$ cat config.mk
export PLATFORM = ihp-sg13g2
export DESIGN_NAME = bcd_display_mux
export DESIGN_NICKNAME = d
export VERILOG_FILES = /design/src/rtl/bcd_display_mux.sv
export SDC_FILE = /design/constraint.sdc
export NUM_CORES = 1
export LEC_CHECK = 0
export BUFFER_PORTS_ARGS = -buffer_cell sg13g2_buf_4
export CORE_ASPECT_RATIO = 0.7
export CORE_MARGIN = 35
export CORE_UTILIZATION = 23
export CTS_BUF_LIST = sg13g2_buf_4 sg13g2_buf_8 sg13g2_buf_16
export CTS_CLUSTER_SIZE = 7
export DETAILED_ROUTE_END_ITERATION = 10
export PLACE_DENSITY = 0.45
export SLEW_MARGIN = 10
export SYNTH_ARGS = -nofsm -noshare
export SYNTH_HDL_FRONTEND = slang
export SYNTH_SLANG_ARGS = --single-unit
$ cat constraint.sdc
create_clock -name clk -period 1.6 [get_ports clk]
set_input_delay 0.08 -clock clk [delete_from_list [all_inputs] [get_ports clk]]
set_output_delay 0.08 -clock clk [all_outputs]
set_load 0.05 [all_outputs]
$ cat src/rtl/bcd_display_mux.sv
// bcd_display_mux: time-multiplexed 4-digit common-anode 7-segment driver for BCD stopwatch digits
// Ports: clk, reset (sync, active-high); BCD0..BCD3 digits (BCD0 = least significant);
// carry sets a sticky overflow shown on digit 3's decimal point; an/seg/dp are active-low.
// Optional: define BCD_DISPLAY_MUX_LEADING_ZERO_BLANK_EN to suppress leading zeros.
module bcd_display_mux #(
  parameter int REFRESH_DIV  = 100000,
  parameter int BLANK_CYCLES = 1000
) (
  input  logic       clk,
  input  logic       reset,
  input  logic [3:0] BCD0,
  input  logic [3:0] BCD1,
  input  logic [3:0] BCD2,
  input  logic [3:0] BCD3,
  input  logic       carry,
  output logic [3:0] an,
  output logic [6:0] seg,
  output logic       dp
);
  localparam int CW = $clog2(REFRESH_DIV);
  typedef enum logic [1:0] {DIG0, DIG1, DIG2, DIG3} state_t;
  state_t state, state_nxt;
  logic [CW-1:0] cnt;
  logic [15:0] snap;
  logic ovf, wrap, blank, hide, show_dp;
  logic [3:0] digit, an_nxt;
  logic [6:0] seg_dec, seg_nxt;
  logic dp_nxt;
  assign wrap  = cnt == CW'(REFRESH_DIV - 1);
  assign blank = cnt < CW'(BLANK_CYCLES);
  assign digit = snap[{state, 2'b00} +: 4];
  always_ff @(posedge clk) begin
    if (reset) begin
      state <= DIG0;
      cnt   <= '0;
      snap  <= '0;
      ovf   <= 1'b0;
      an    <= 4'b1111;
      seg   <= 7'b1111111;
      dp    <= 1'b1;
    end else begin
      state <= state_nxt;
      cnt   <= wrap ? '0 : cnt + CW'(1);
      // one snapshot per frame keeps all four digits coherent
      if (state == DIG0 && cnt == '0) snap <= {BCD3, BCD2, BCD1, BCD0};
      ovf   <= ovf | carry;
      an    <= an_nxt;
      seg   <= seg_nxt;
      dp    <= dp_nxt;
    end
  end
  always_comb begin
    state_nxt = wrap ? state_t'(state + 2'd1) : state;
  end
  always_comb begin
    case (digit)
      4'd0:    seg_dec = 7'b1000000;
      4'd1:    seg_dec = 7'b1111001;
      4'd2:    seg_dec = 7'b0100100;
      4'd3:    seg_dec = 7'b0110000;
      4'd4:    seg_dec = 7'b0011001;
      4'd5:    seg_dec = 7'b0010010;
      4'd6:    seg_dec = 7'b0000010;
      4'd7:    seg_dec = 7'b1111000;
      4'd8:    seg_dec = 7'b0000000;
      4'd9:    seg_dec = 7'b0010000;
      default: seg_dec = 7'b0111111;
    endcase
  end
`ifdef BCD_DISPLAY_MUX_LEADING_ZERO_BLANK_EN
  assign hide = (state == DIG3 && snap[15:12] == 4'd0) ||
                (state == DIG2 && snap[15:8] == 8'd0) ||
                (state == DIG1 && snap[15:4] == 12'd0);
`else
  assign hide = 1'b0;
`endif
  always_comb begin
    // a blanked digit 3 still lights its anode so the overflow dot stays visible
    show_dp = !blank && state == DIG3 && ovf;
    an_nxt  = blank || (hide && !show_dp) ? 4'b1111 : ~(4'b0001 << state);
    seg_nxt = blank || hide ? 7'b1111111 : seg_dec;
    dp_nxt  = !show_dp;
  end
endmodule

[Yosys cells after proc, flatten, opt, wreduce, memory -nomap -nowiden]
Memory sizes are Yosys's and may differ from the RTL's. A register that Yosys moved wholly into a read port is not among the register bits.
Cells that the tools add are included.
Operators by class
  shift-type cells: 2
  eq/ne operators: 2
  add/sub/neg operators: 2
  bitwise logic cells: 2
  reductions and logical operators: 9
  order comparisons: 1
Operators with widths (count)
  17-bit by 1-bit adder with 17-bit output, second input constant: 1
  17-bit equality test, second input constant: 1
  17-bit logical NOT: 1
  17-bit by 10-bit < comparator with 1-bit output, second input constant: 1
  16-bit by 5-bit variable part select with 4-bit output: 1
  4-bit inverter: 1
  2-bit OR reduction: 2
  1-bit by 2-bit << shifter with 4-bit output, first input constant: 1
  1-bit logical AND: 3
  2-bit by 1-bit adder with 2-bit output, second input constant: 1
  2-bit equality test, second input constant: 1
  1-bit logical NOT: 2
  2-bit logical NOT: 1
  1-bit bitwise OR: 1
Word-level totals
  register bits: 41
  ROM bits: 112
  word-level logic and storage cells: 25
  memories kept: 1
  output and inout bits: 12
Memories
  (no name shown): words 16, width 7, rd ports 1, clocked after Yosys merged registers in 1, write ports 0, line 56  | case (digit)

[Depth between registers and ports, before layout]
Gate-level depths: netlist of the first run.
  depth in word-level cells: 5
  mapped depth: 7
  depth with buffers taken out: 5

[Least setup slack after synthesis of the first run]
OpenSTA, ideal clock, no wires.
  kind: reg2reg
  start: register cnt[8]
  end: register snap[12]
  data arrival time: 1215 ps
  setup slack: 263 ps
  required time: 1478 ps
  clock period less this slack: 1337 ps
  path buffers: 1
  setup time: 122 ps
  cell stages (with the launch flop): 7
  cell sequence: dfrbpq_1 -> nor4_2 -> nand4_1 -> nor4_2 -> buf_8 -> mux2_1 -> nor2b_1
On the way
  longest elaborated chain between the ends: 2
RTL lines
  from (decl): line 23  | logic [CW-1:0] cnt;
  from (signal assigned): line 43  | cnt <= wrap ? '0 : cnt + CW'(1);
  17-bit logical NOT: line 45  | if (state == DIG0 && cnt == '0) snap <= {BCD3, BCD2, BCD1, BCD0};
  1-bit logical AND: line 45
  to (signal assigned): line 45
  to (decl): line 24  | logic [15:0] snap;
No other way between the ends.
A chain may end at the register's enable or synchronous reset.

[Final worst setup path of the first run]
  start: register cnt[8]
  end: register snap[3]
Same word-level chain as after synthesis.

==> results of run 1 <==
state kept, by name, indices dropped and copies added, names as in the netlist:
signal	cells
seg	7
snap	16
cnt	17
an	4
state	2
ovf	1
dp	1
routing by layer:
metal,GRT usage [%],routed length [µm],vias to the layer above
Metal1,-,-,900
Metal2,4.95,3270,670
Metal3,5.05,4150,0
Metal4,0,0,0
Metal5,0,0,-
cell families after synthesis:
group / Yosys count
and+or+nand+nor: 96
DFF: 48
muxes: 20
xor gates and xnor gates: 18
buffers and inverters: 16
AOI/OAI and AO/OA: 13
other: 1
final cells by class:
| type | instances | share of cell area, % |
|---|---|---|
| repair buffers | 45 | 10.9 |
| multi-input cells | 147 | 32.9 |
| flip-flops and latches | 48 | 44.9 |
| clock buffers | 9 | 4.05 |
| inverters | 6 | 0.623 |
| tie cells | 48 | 6.65 |
worst max path at each step:
| stage | startpoint | endpoint | cells past startpoint |
|---|---|---|---|
| 2_1_floorplan | cnt[8] | snap[12] | 6 |
| 3_3_place_gp | cnt[3] | cnt[13] | 6 |
| 3_5_place_dp | cnt[8] | snap[3] | 6 |
| 4_1_cts | cnt[8] | snap[3] | 6 |
| 5_1_grt | cnt[8] | snap[4] | 6 |
| 6_report | cnt[8] | snap[3] | 6 |
cells in the final DEF, fill, tap and decap left out, types with 2 or more instances in the layout:
cell      Yosys  layout
nand2_1       9       9
mux2_2        6       6
dfrbpq_1     48      48
buf_1         8      11
buf_8         2      10
tiehi         1      48
nor3_1        5       5
or4_1         2       2
and3_1        3       3
buf_2         0       2
mux4_1        4       4
or2_1         2       2
nand3_1       8       8
a21oi_1       4       4
buf_4         0      31
mux2_1       10      10
nor4_2        3       3
xnor2_1       9       9
xor2_1        9       9
nor2_1       28      28
nor4_1        2       2
and2_1        4       4
nor2b_1      20      20
nand4_1       6       6
o21ai_1       9       9
inv_1         6       6
critical path, delay by kind of cell (launching register included):
family	cells	cell delay, ns
muxes	1	0.22
and+or+nand+nor	4	0.57
buffers and inverters	1	0.21
DFF	1	0.23
report_power, final:
part	internal, mW	switching (mW)
sequential	1.63	0.0178
combinational	0.126	0.0851
clock	0.413	0.286
total	2.17	0.388
stage by stage:
stage	worst slack, ns	std cells
final	0.255	303
after global routing	0.135	303
after CTS	0.234	303
after detailed placement	0.245	294
after global placement	0.241	294
after floorplan	0.263	259
==> flow_summary.json, run 1 <==
{
  "rsz0062_at_grt": "false",
  "hold_start": "reset",
  "grt_max_degree": 9,
  "r2r_cells": 6,
  "antenna_found_initial": 0,
  "slowest_delay_ns": 0.23,
  "whs_ns": 0.0635,
  "cp_slowest_cell": "dfrbpq_1",
  "placed_area_um2": 5030,
  "tightestPinTransition_ns": 0.338,
  "gp_congestion": 0.503,
  "nets": 324,
  "globalRoute.totalOverflow": 0,
  "syn_to_final_growth_pct": 24.2,
  "cap_violations": 0,
  "path_clk_slew_ns": 0.03,
  "clk_latency_ns": 0.18,
  "cts_root_buffer": "buf_8",
  "hold_end": "cnt[4]",
  "r2r_slack_ns": 0.26,
  "wl_um": 7420,
  "h-tree-depth": 3,
  "synth_ff_type": "dfrbpq_1",
  "drv_slew": 0,
  "yosysMostFrequentCell": "dfrbpq_1",
  "regToRegEndpoint": "snap[3]",
  "crit_top_cell": "nor4_2",
  "hp-class": "primary input to flip-flop",
  "synthCells": 212,
  "netlist-cell-type-count": 28,
  "fin_tns_setup_ns": 0,
  "cts_sinks": 48,
  "nWellTaps": 0,
  "initial_utilization_pct": 23.8,
  "fp.coreArea_um2": 17700,
  "p_per_area_nw_per_um2": 489,
  "hold_depth": 2,
  "vias_per_cell": 5.18,
  "grt_usage_pct": 2.51,
  "hold_viol": 0,
  "die_w_um": 232,
  "diodes": 0,
  "avgRoutedWirePerCell_um": 24.5,
  "worstSetupStartpointType": "flip-flop",
  "crit_type": "flip-flop to flip-flop",
  "finalCriticalPeriod_ns": 1.34,
  "io-pin-count": 31,
  "drc": 0,
  "synth_top_area_cell": "dfrbpq_1",
  "peakVddDrop_mv": 4.44,
  "rows": 29,
  "nFillCells": 1191,
  "max_freq_mhz": 744,
  "synth_comb_area_leader": "simple AND/OR/NAND/NOR gates",
  "antenna_left": 0,
  "drt-initial-drc-count": 27,
  "seq_area_frac_synth_pct": 55.7,
  "min_period_over_period_pct": 84.0,
  "cts_inserted_buffers": 9,
  "drv_fanout": 0,
  "netlist_area_um2": 4220,
  "final_area_um2": 5240,
  "synthMuxAreaShare_pct": 10.7,
  "cp.required_ns": 1.66,
  "die_h_um": 183,
  "cts-resized-gates": 0,
  "synth_compound_area_share_pct": 2.79,
  "place_hpwl_um": 5990,
  "cts_hold_buf": 0,
  "dr.pass1.iters": 4,
  "clockBufferDepth": 2,
  "fin_skew_ns": 0.00238,
  "timing.rr.start": "cnt[8]",
  "multi_input_area_um2": 1720,
  "grt_pass1_vias": 1825,
  "io_buffers": 30,
  "status": "completed",
  "critPathMaxFanout": 6,
  "final_layout_size_suffix_gt1_share_pct": 17.2,
  "cts_tree": "built",
  "final_core_util_pct": 29.6,
  "cp.arrival_ns": 1.40,
  "synthTopCellsByArea": "dfrbpq_1, nor2_1, mux2_1",
  "ys_warn_count": 1,
  "synth_common_cells": "dfrbpq_1, nor2_1, nor2b_1",
  "setup_viol": 0,
  "crit_chain": "nor4_2, nand4_1, nor4_2, buf_1, mux2_2, nor2b_1",
  "synthSimpleGateAreaFrac_pct": 21.1,
  "grt_first_pass_wirelength_um": 11800,
  "dieArea_um2": 42500,
  "seq_area_um2": 2350,
  "leakagePower_nw": 805,
  "end_kind": "flip-flop",
  "cts_setup_buffers": 0,
  "synth.avg_cell_area_um2": 19.9,
  "vias": 1570,
  "synth-xor-area-share_pct": 6.19,
  "synth.top_cell.area_share_pct": 55.7,
  "p_total_mw": 2.56,
  "slew_headroom_pct": 86.5,
  "synth-seq-cells": 48
}
Note: power is estimated with default switching activity, not from simulation.
==> run 2, diff against run 1 <==
Clock period 1.6 ns to 1.3 ns, I/O delays scaled along.
==> flow_summary.json, run 2 (same netlist as run 1, synthesis figures left out) <==
{
  "critPathMaxFanout": 5,
  "drv_fanout": 0,
  "p_seq_share_pct": 62.7,
  "fin_skew_ns": 0.00129,
  "syn_to_final_growth_pct": 30.3,
  "crit_end": "snap[3]",
  "globalRoute.totalOverflow": 0,
  "path_depth": 7,
  "nWellTaps": 0,
  "crit_type": "flip-flop to flip-flop",
  "slowest_delay_ns": 0.20,
  "setup_viol": 0,
  "gp_congestion": 0.502,
  "die_w_um": 232,
  "reg_top3": "cnt x17, snap x16, seg x7",
  "switching_power_mw": 0.516,
  "hp-class": "primary input to flip-flop",
  "max_flop_register": "cnt",
  "path_clk_slew_ns": 0.03,
  "setup_ws_ns": 0.0609,
  "dr.pass1.iters": 4,
  "clk_latency_ns": 0.18,
  "pre_cts_ws_ns": 0.0115,
  "cap_violations": 0,
  "rsz0062_at_grt": "true",
  "cts_inserted_buffers": 9,
  "r2r_cells": 7,
  "cp.arrival_ns": 1.30,
  "cp.required_ns": 1.36,
  "max_freq_mhz": 807,
  "end_kind": "flip-flop",
  "drt-initial-drc-count": 26,
  "cts_root_buffer": "buf_8",
  "antenna_left": 0,
  "regToRegEndpoint": "snap[3]",
  "vias_per_cell": 4.94,
  "critPathLaunch": "cnt[1]",
  "io_buffers": 30,
  "antenna_found_initial": 0,
  "peakVddDrop_mv": 5.49,
  "fin_tns_setup_ns": 0,
  "fp.coreArea_um2": 17700,
  "p_per_area_nw_per_um2": 590,
  "final_cell_mix": "tiehi, dfrbpq_1, buf_4",
  "crit_chain": "nor4_2, nand4_1, nor4_2, buf_8, buf_2, mux2_2, nor2b_1",
  "timing.rr.start": "cnt[1]",
  "leakagePower_nw": 790,
  "dp_cells": 305,
  "fin_cells": 329,
  "cts_tree": "built",
  "clockPowerShare_pct": 28.0,
  "grt_pass1_vias": 1797,
  "worst-path-buf-inv": 2,
  "vias": 1626,
  "tightestPinTransition_ns": 0.222,
  "slew_headroom_pct": 91.1,
  "worstSetupStartpointType": "flip-flop",
  "nets": 343,
  "final_layout_size_suffix_gt1_share_pct": 19.1,
  "cts_sinks": 48,
  "rows": 29,
  "drv_slew": 0,
  "die_h_um": 183,
  "drc": 0,
  "crit_top_cell": "nor4_2",
  "clockBufferDepth": 2,
  "critical-path-top-delay-family": "simple AND/OR/NAND/NOR gates",
  "final_common_cell": "tiehi",
  "grt_first_pass_wirelength_um": 11800,
  "min_period_over_period_pct": 95.3,
  "diodes": 0,
  "h-tree-depth": 3,
  "wl_um": 7690,
  "swShare_pct": 15.9,
  "combPwrFrac_pct": 9.4,
  "hold_viol": 0,
  "largest_reg_flops": 17,
  "finalCriticalPeriod_ns": 1.24,
  "initial_utilization_pct": 23.8,
  "grt_max_degree": 9,
  "status": "completed",
  "avgRoutedWirePerCell_um": 23.4,
  "r2r_slack_ns": 0.06,
  "whs_ns": 0.0673,
  "p_int_mw": 2.73,
  "grt_usage_pct": 2.56,
  "dieArea_um2": 42500,
  "io-pin-count": 31,
  "cp_slowest_cell": "dfrbpq_2",
  "place_hpwl_um": 6110
}
[run 2: changes by cell type in the layout (fill, tap and decap cells not counted), sizes merged]
cell | previous run | this run
buf | 54 | 73
inv | 6 | 13
[run 2: power groups by stage]
| stage | clock network [mW] | logic (mW) | registers (mW) |
|---|---|---|---|
| floorplan | 0 | 0.203 | 2.04 |
| global placement | 0 | 0.277 | 2.05 |
| detailed placement | 0 | 0.278 | 2.05 |
| CTS | 0.949 | 0.279 | 2.03 |
| global route | 1.01 | 0.335 | 2.04 |
| finish | 0.909 | 0.304 | 2.03 |
[run 2: worst min-delay path by stage]
stage | startpoint | end | slack (ns) | cells past startpoint
after floorplan | carry | ovf | 0.17 | 2
after global placement | carry | ovf | 0.25 | 3
after detailed placement | carry | ovf | 0.26 | 3
after CTS | carry | ovf | 0.06 | 3
after global routing | carry | ovf | 0.07 | 3
final | carry | ovf | 0.07 | 3
[run 2: routing by layer]
layer	part of all wire, %	GRT usage (%)	routed length [µm]	vias up
Metal2	46	5.12	3550	683
Metal5	0	0	0	-
Metal1	-	-	-	943
Metal4	0	0	0	0
Metal3	54	5.08	4140	0
[run 2: final cells by class]
cell class | count | area, µm²
Timing Repair Buffer | 64 | 780
Clock buffer | 9 | 212
Fill cell | 1189 | 12200
Tie cell | 48 | 348
Inverter | 6 | 32.7
Clock inverter | 7 | 38.1
Sequential cell | 48 | 2360
Multi-Input combinational cell | 147 | 1730
[run 2: worst reg2reg max path, stage by stage, from the launching register on]
cell	delay, ns
dfrbpq_2	0.20
nor4_2	0.16
nand4_1	0.16
nor4_2	0.15
buf_8	0.13
buf_2	0.08
mux2_2	0.17
nor2b_1	0.07
[run 2: what timing repair did]
item / CTS / global route
setup buffers: 0 / 8
hold buffers: 0 / 0
gates resized for setup: 0 / 6
setup endpoints to repair: 0 / 12
[run 2: stage by stage]
step / util (%) / instance area, µm² / power [mW]
floorplan: - / 4570 / 2.25
global placement: 29.0 / 5140 / 2.33
detailed placement: 29.0 / 5140 / 2.33
CTS: 30.4 / 5390 / 3.26
global route: 31.0 / 5500 / 3.38
finish: 31.0 / 5500 / 3.25
==> run 3, diff against run 2 <==
Settings changed: CORE_ASPECT_RATIO 0.7 to unset.
==> flow_summary.json, run 3 (same netlist as run 1, synthesis figures left out) <==
{
  "grt_pass1_vias": 1743,
  "nWellTaps": 0,
  "diodes": 0,
  "drc": 0,
  "cts_tree": "built",
  "die_w_um": 205,
  "critPathMaxFanout": 7,
  "wl_um": 7310,
  "cts_sinks": 48,
  "grt_max_degree": 9,
  "vias_per_cell": 4.95,
  "cts_inserted_buffers": 9,
  "globalRoute.totalOverflow": 0,
  "reg_top3": "cnt x17, snap x16, seg x7",
  "p_per_area_nw_per_um2": 540,
  "rsz0062_at_grt": "true",
  "max_freq_mhz": 793,
  "setup_viol": 0,
  "cp.required_ns": 1.42,
  "io-pin-count": 31,
  "final_layout_size_suffix_gt1_share_pct": 18.4,
  "hp-class": "primary input to flip-flop",
  "io_buffers": 30,
  "final_common_cell": "tiehi",
  "grt_usage_pct": 2.45,
  "fin_skew_ns": 0.00514,
  "tightestPinTransition_ns": 0.201,
  "final_core_util_pct": 30.2,
  "drv_slew": 0,
  "slew_headroom_pct": 92.0,
  "cap_violations": 0,
  "initial_utilization_pct": 23.6,
  "h-tree-depth": 3,
  "whs_ns": 0.0157,
  "largest_reg_flops": 17,
  "finalCriticalPeriod_ns": 1.26,
  "clockBufferDepth": 2,
  "drv_fanout": 0,
  "syn_to_final_growth_pct": 28.2,
  "clk_latency_ns": 0.23,
  "seq_area_um2": 2360,
  "worstSetupStartpointType": "flip-flop",
  "path_clk_slew_ns": 0.05,
  "multi_input_area_um2": 1720,
  "p_total_mw": 2.92,
  "antenna_left": 0,
  "cts_root_buffer": "buf_4",
  "crit_type": "flip-flop to flip-flop",
  "gp_congestion": 0.483,
  "place_hpwl_um": 5790,
  "min_period_over_period_pct": 97.0,
  "r2r_slack_ns": 0.04,
  "grt_first_pass_wirelength_um": 11500,
  "fp.coreArea_um2": 17900,
  "vias": 1639,
  "peakVddDrop_mv": 9.00,
  "hold_viol": 0,
  "end_kind": "flip-flop",
  "rows": 35,
  "die_h_um": 205,
  "cp.arrival_ns": 1.38,
  "drt-initial-drc-count": 26,
  "dieArea_um2": 42200,
  "avgRoutedWirePerCell_um": 22.1,
  "nets": 345,
  "status": "completed",
  "leakagePower_nw": 797,
  "dr.pass1.iters": 4,
  "nFillCells": 1235,
  "final_cell_mix": "tiehi, dfrbpq_1, buf_4",
  "antenna_found_initial": 0,
  "max_flop_register": "cnt"
}
==> run 3: cell count changes in the layout (fill, tap and decap cells not counted), sizes merged <==
cell / before / now
buf: 73 / 75
==> run 3: per-stage QoR <==
| stage | setup TNS, ns | cell area, µm² | cells | setup slack, ns |
|---|---|---|---|---|
| after floorplan | -0.170 | 4570 | 259 | -0.0170 |
| after global placement | -0.00332 | 5150 | 307 | -0.00332 |
| after detailed placement | 0 | 5150 | 307 | 0.0161 |
| after CTS | 0 | 5320 | 323 | 0.000315 |
| after global routing | -0.0971 | 5410 | 331 | -0.0246 |
| final | 0 | 5410 | 331 | 0.0384 |
==> run 3: what timing repair did <==
action,4_1_cts,5_1_grt
setup endpoints to repair,0,24
setup buffers,0,8
gates resized for setup,0,5
hold buffers,0,0
==> run 3: critical path, cell delays in order, from the launching register on <==
cell	delay, ns
dfrbpq_2	0.20
nor4_2	0.18
nand4_1	0.15
nor4_2	0.15
buf_8	0.13
buf_2	0.09
mux2_2	0.17
nor2b_1	0.07
==> run 3: path summary, 6_finish.rpt <==
check             cells past startpoint   start      end
setup / recovery                      7  cnt[5]  snap[3]
hold / removal                        3   carry      ovf
setup reg to reg                      7  cnt[5]  snap[3]
hold reg to reg                       1     ovf       dp
==> run 3: area by class of cell <==
class | instances | share of cell area (%)
Sequential cell | 48 | 43.6
Tie cell | 48 | 6.44
Timing Repair Buffer | 66 | 14.4
Multi-Input combinational cell | 147 | 31.9
Inverter | 6 | 0.604
Clock inverter | 7 | 0.704
Clock buffer | 9 | 2.41
==> run 3: metal layers <==
layer / vias to the layer above / global-route usage (%) / share of wire (%) / wire length [µm]
Metal5: - / 0 / 0 / 0
Metal4: 0 / 0 / 0.25 / 18
Metal3: 6 / 4.23 / 46 / 3330
Metal2: 686 / 5.71 / 54 / 3950
Metal1: 947 / - / - / -
==> run 3: report_power, final <==
part	internal (mW)	switching (mW)	total [mW]
registers	2.00	0.0191	2.02
clock network	0.271	0.327	0.598
logic	0.189	0.114	0.302
total	2.46	0.459	2.92
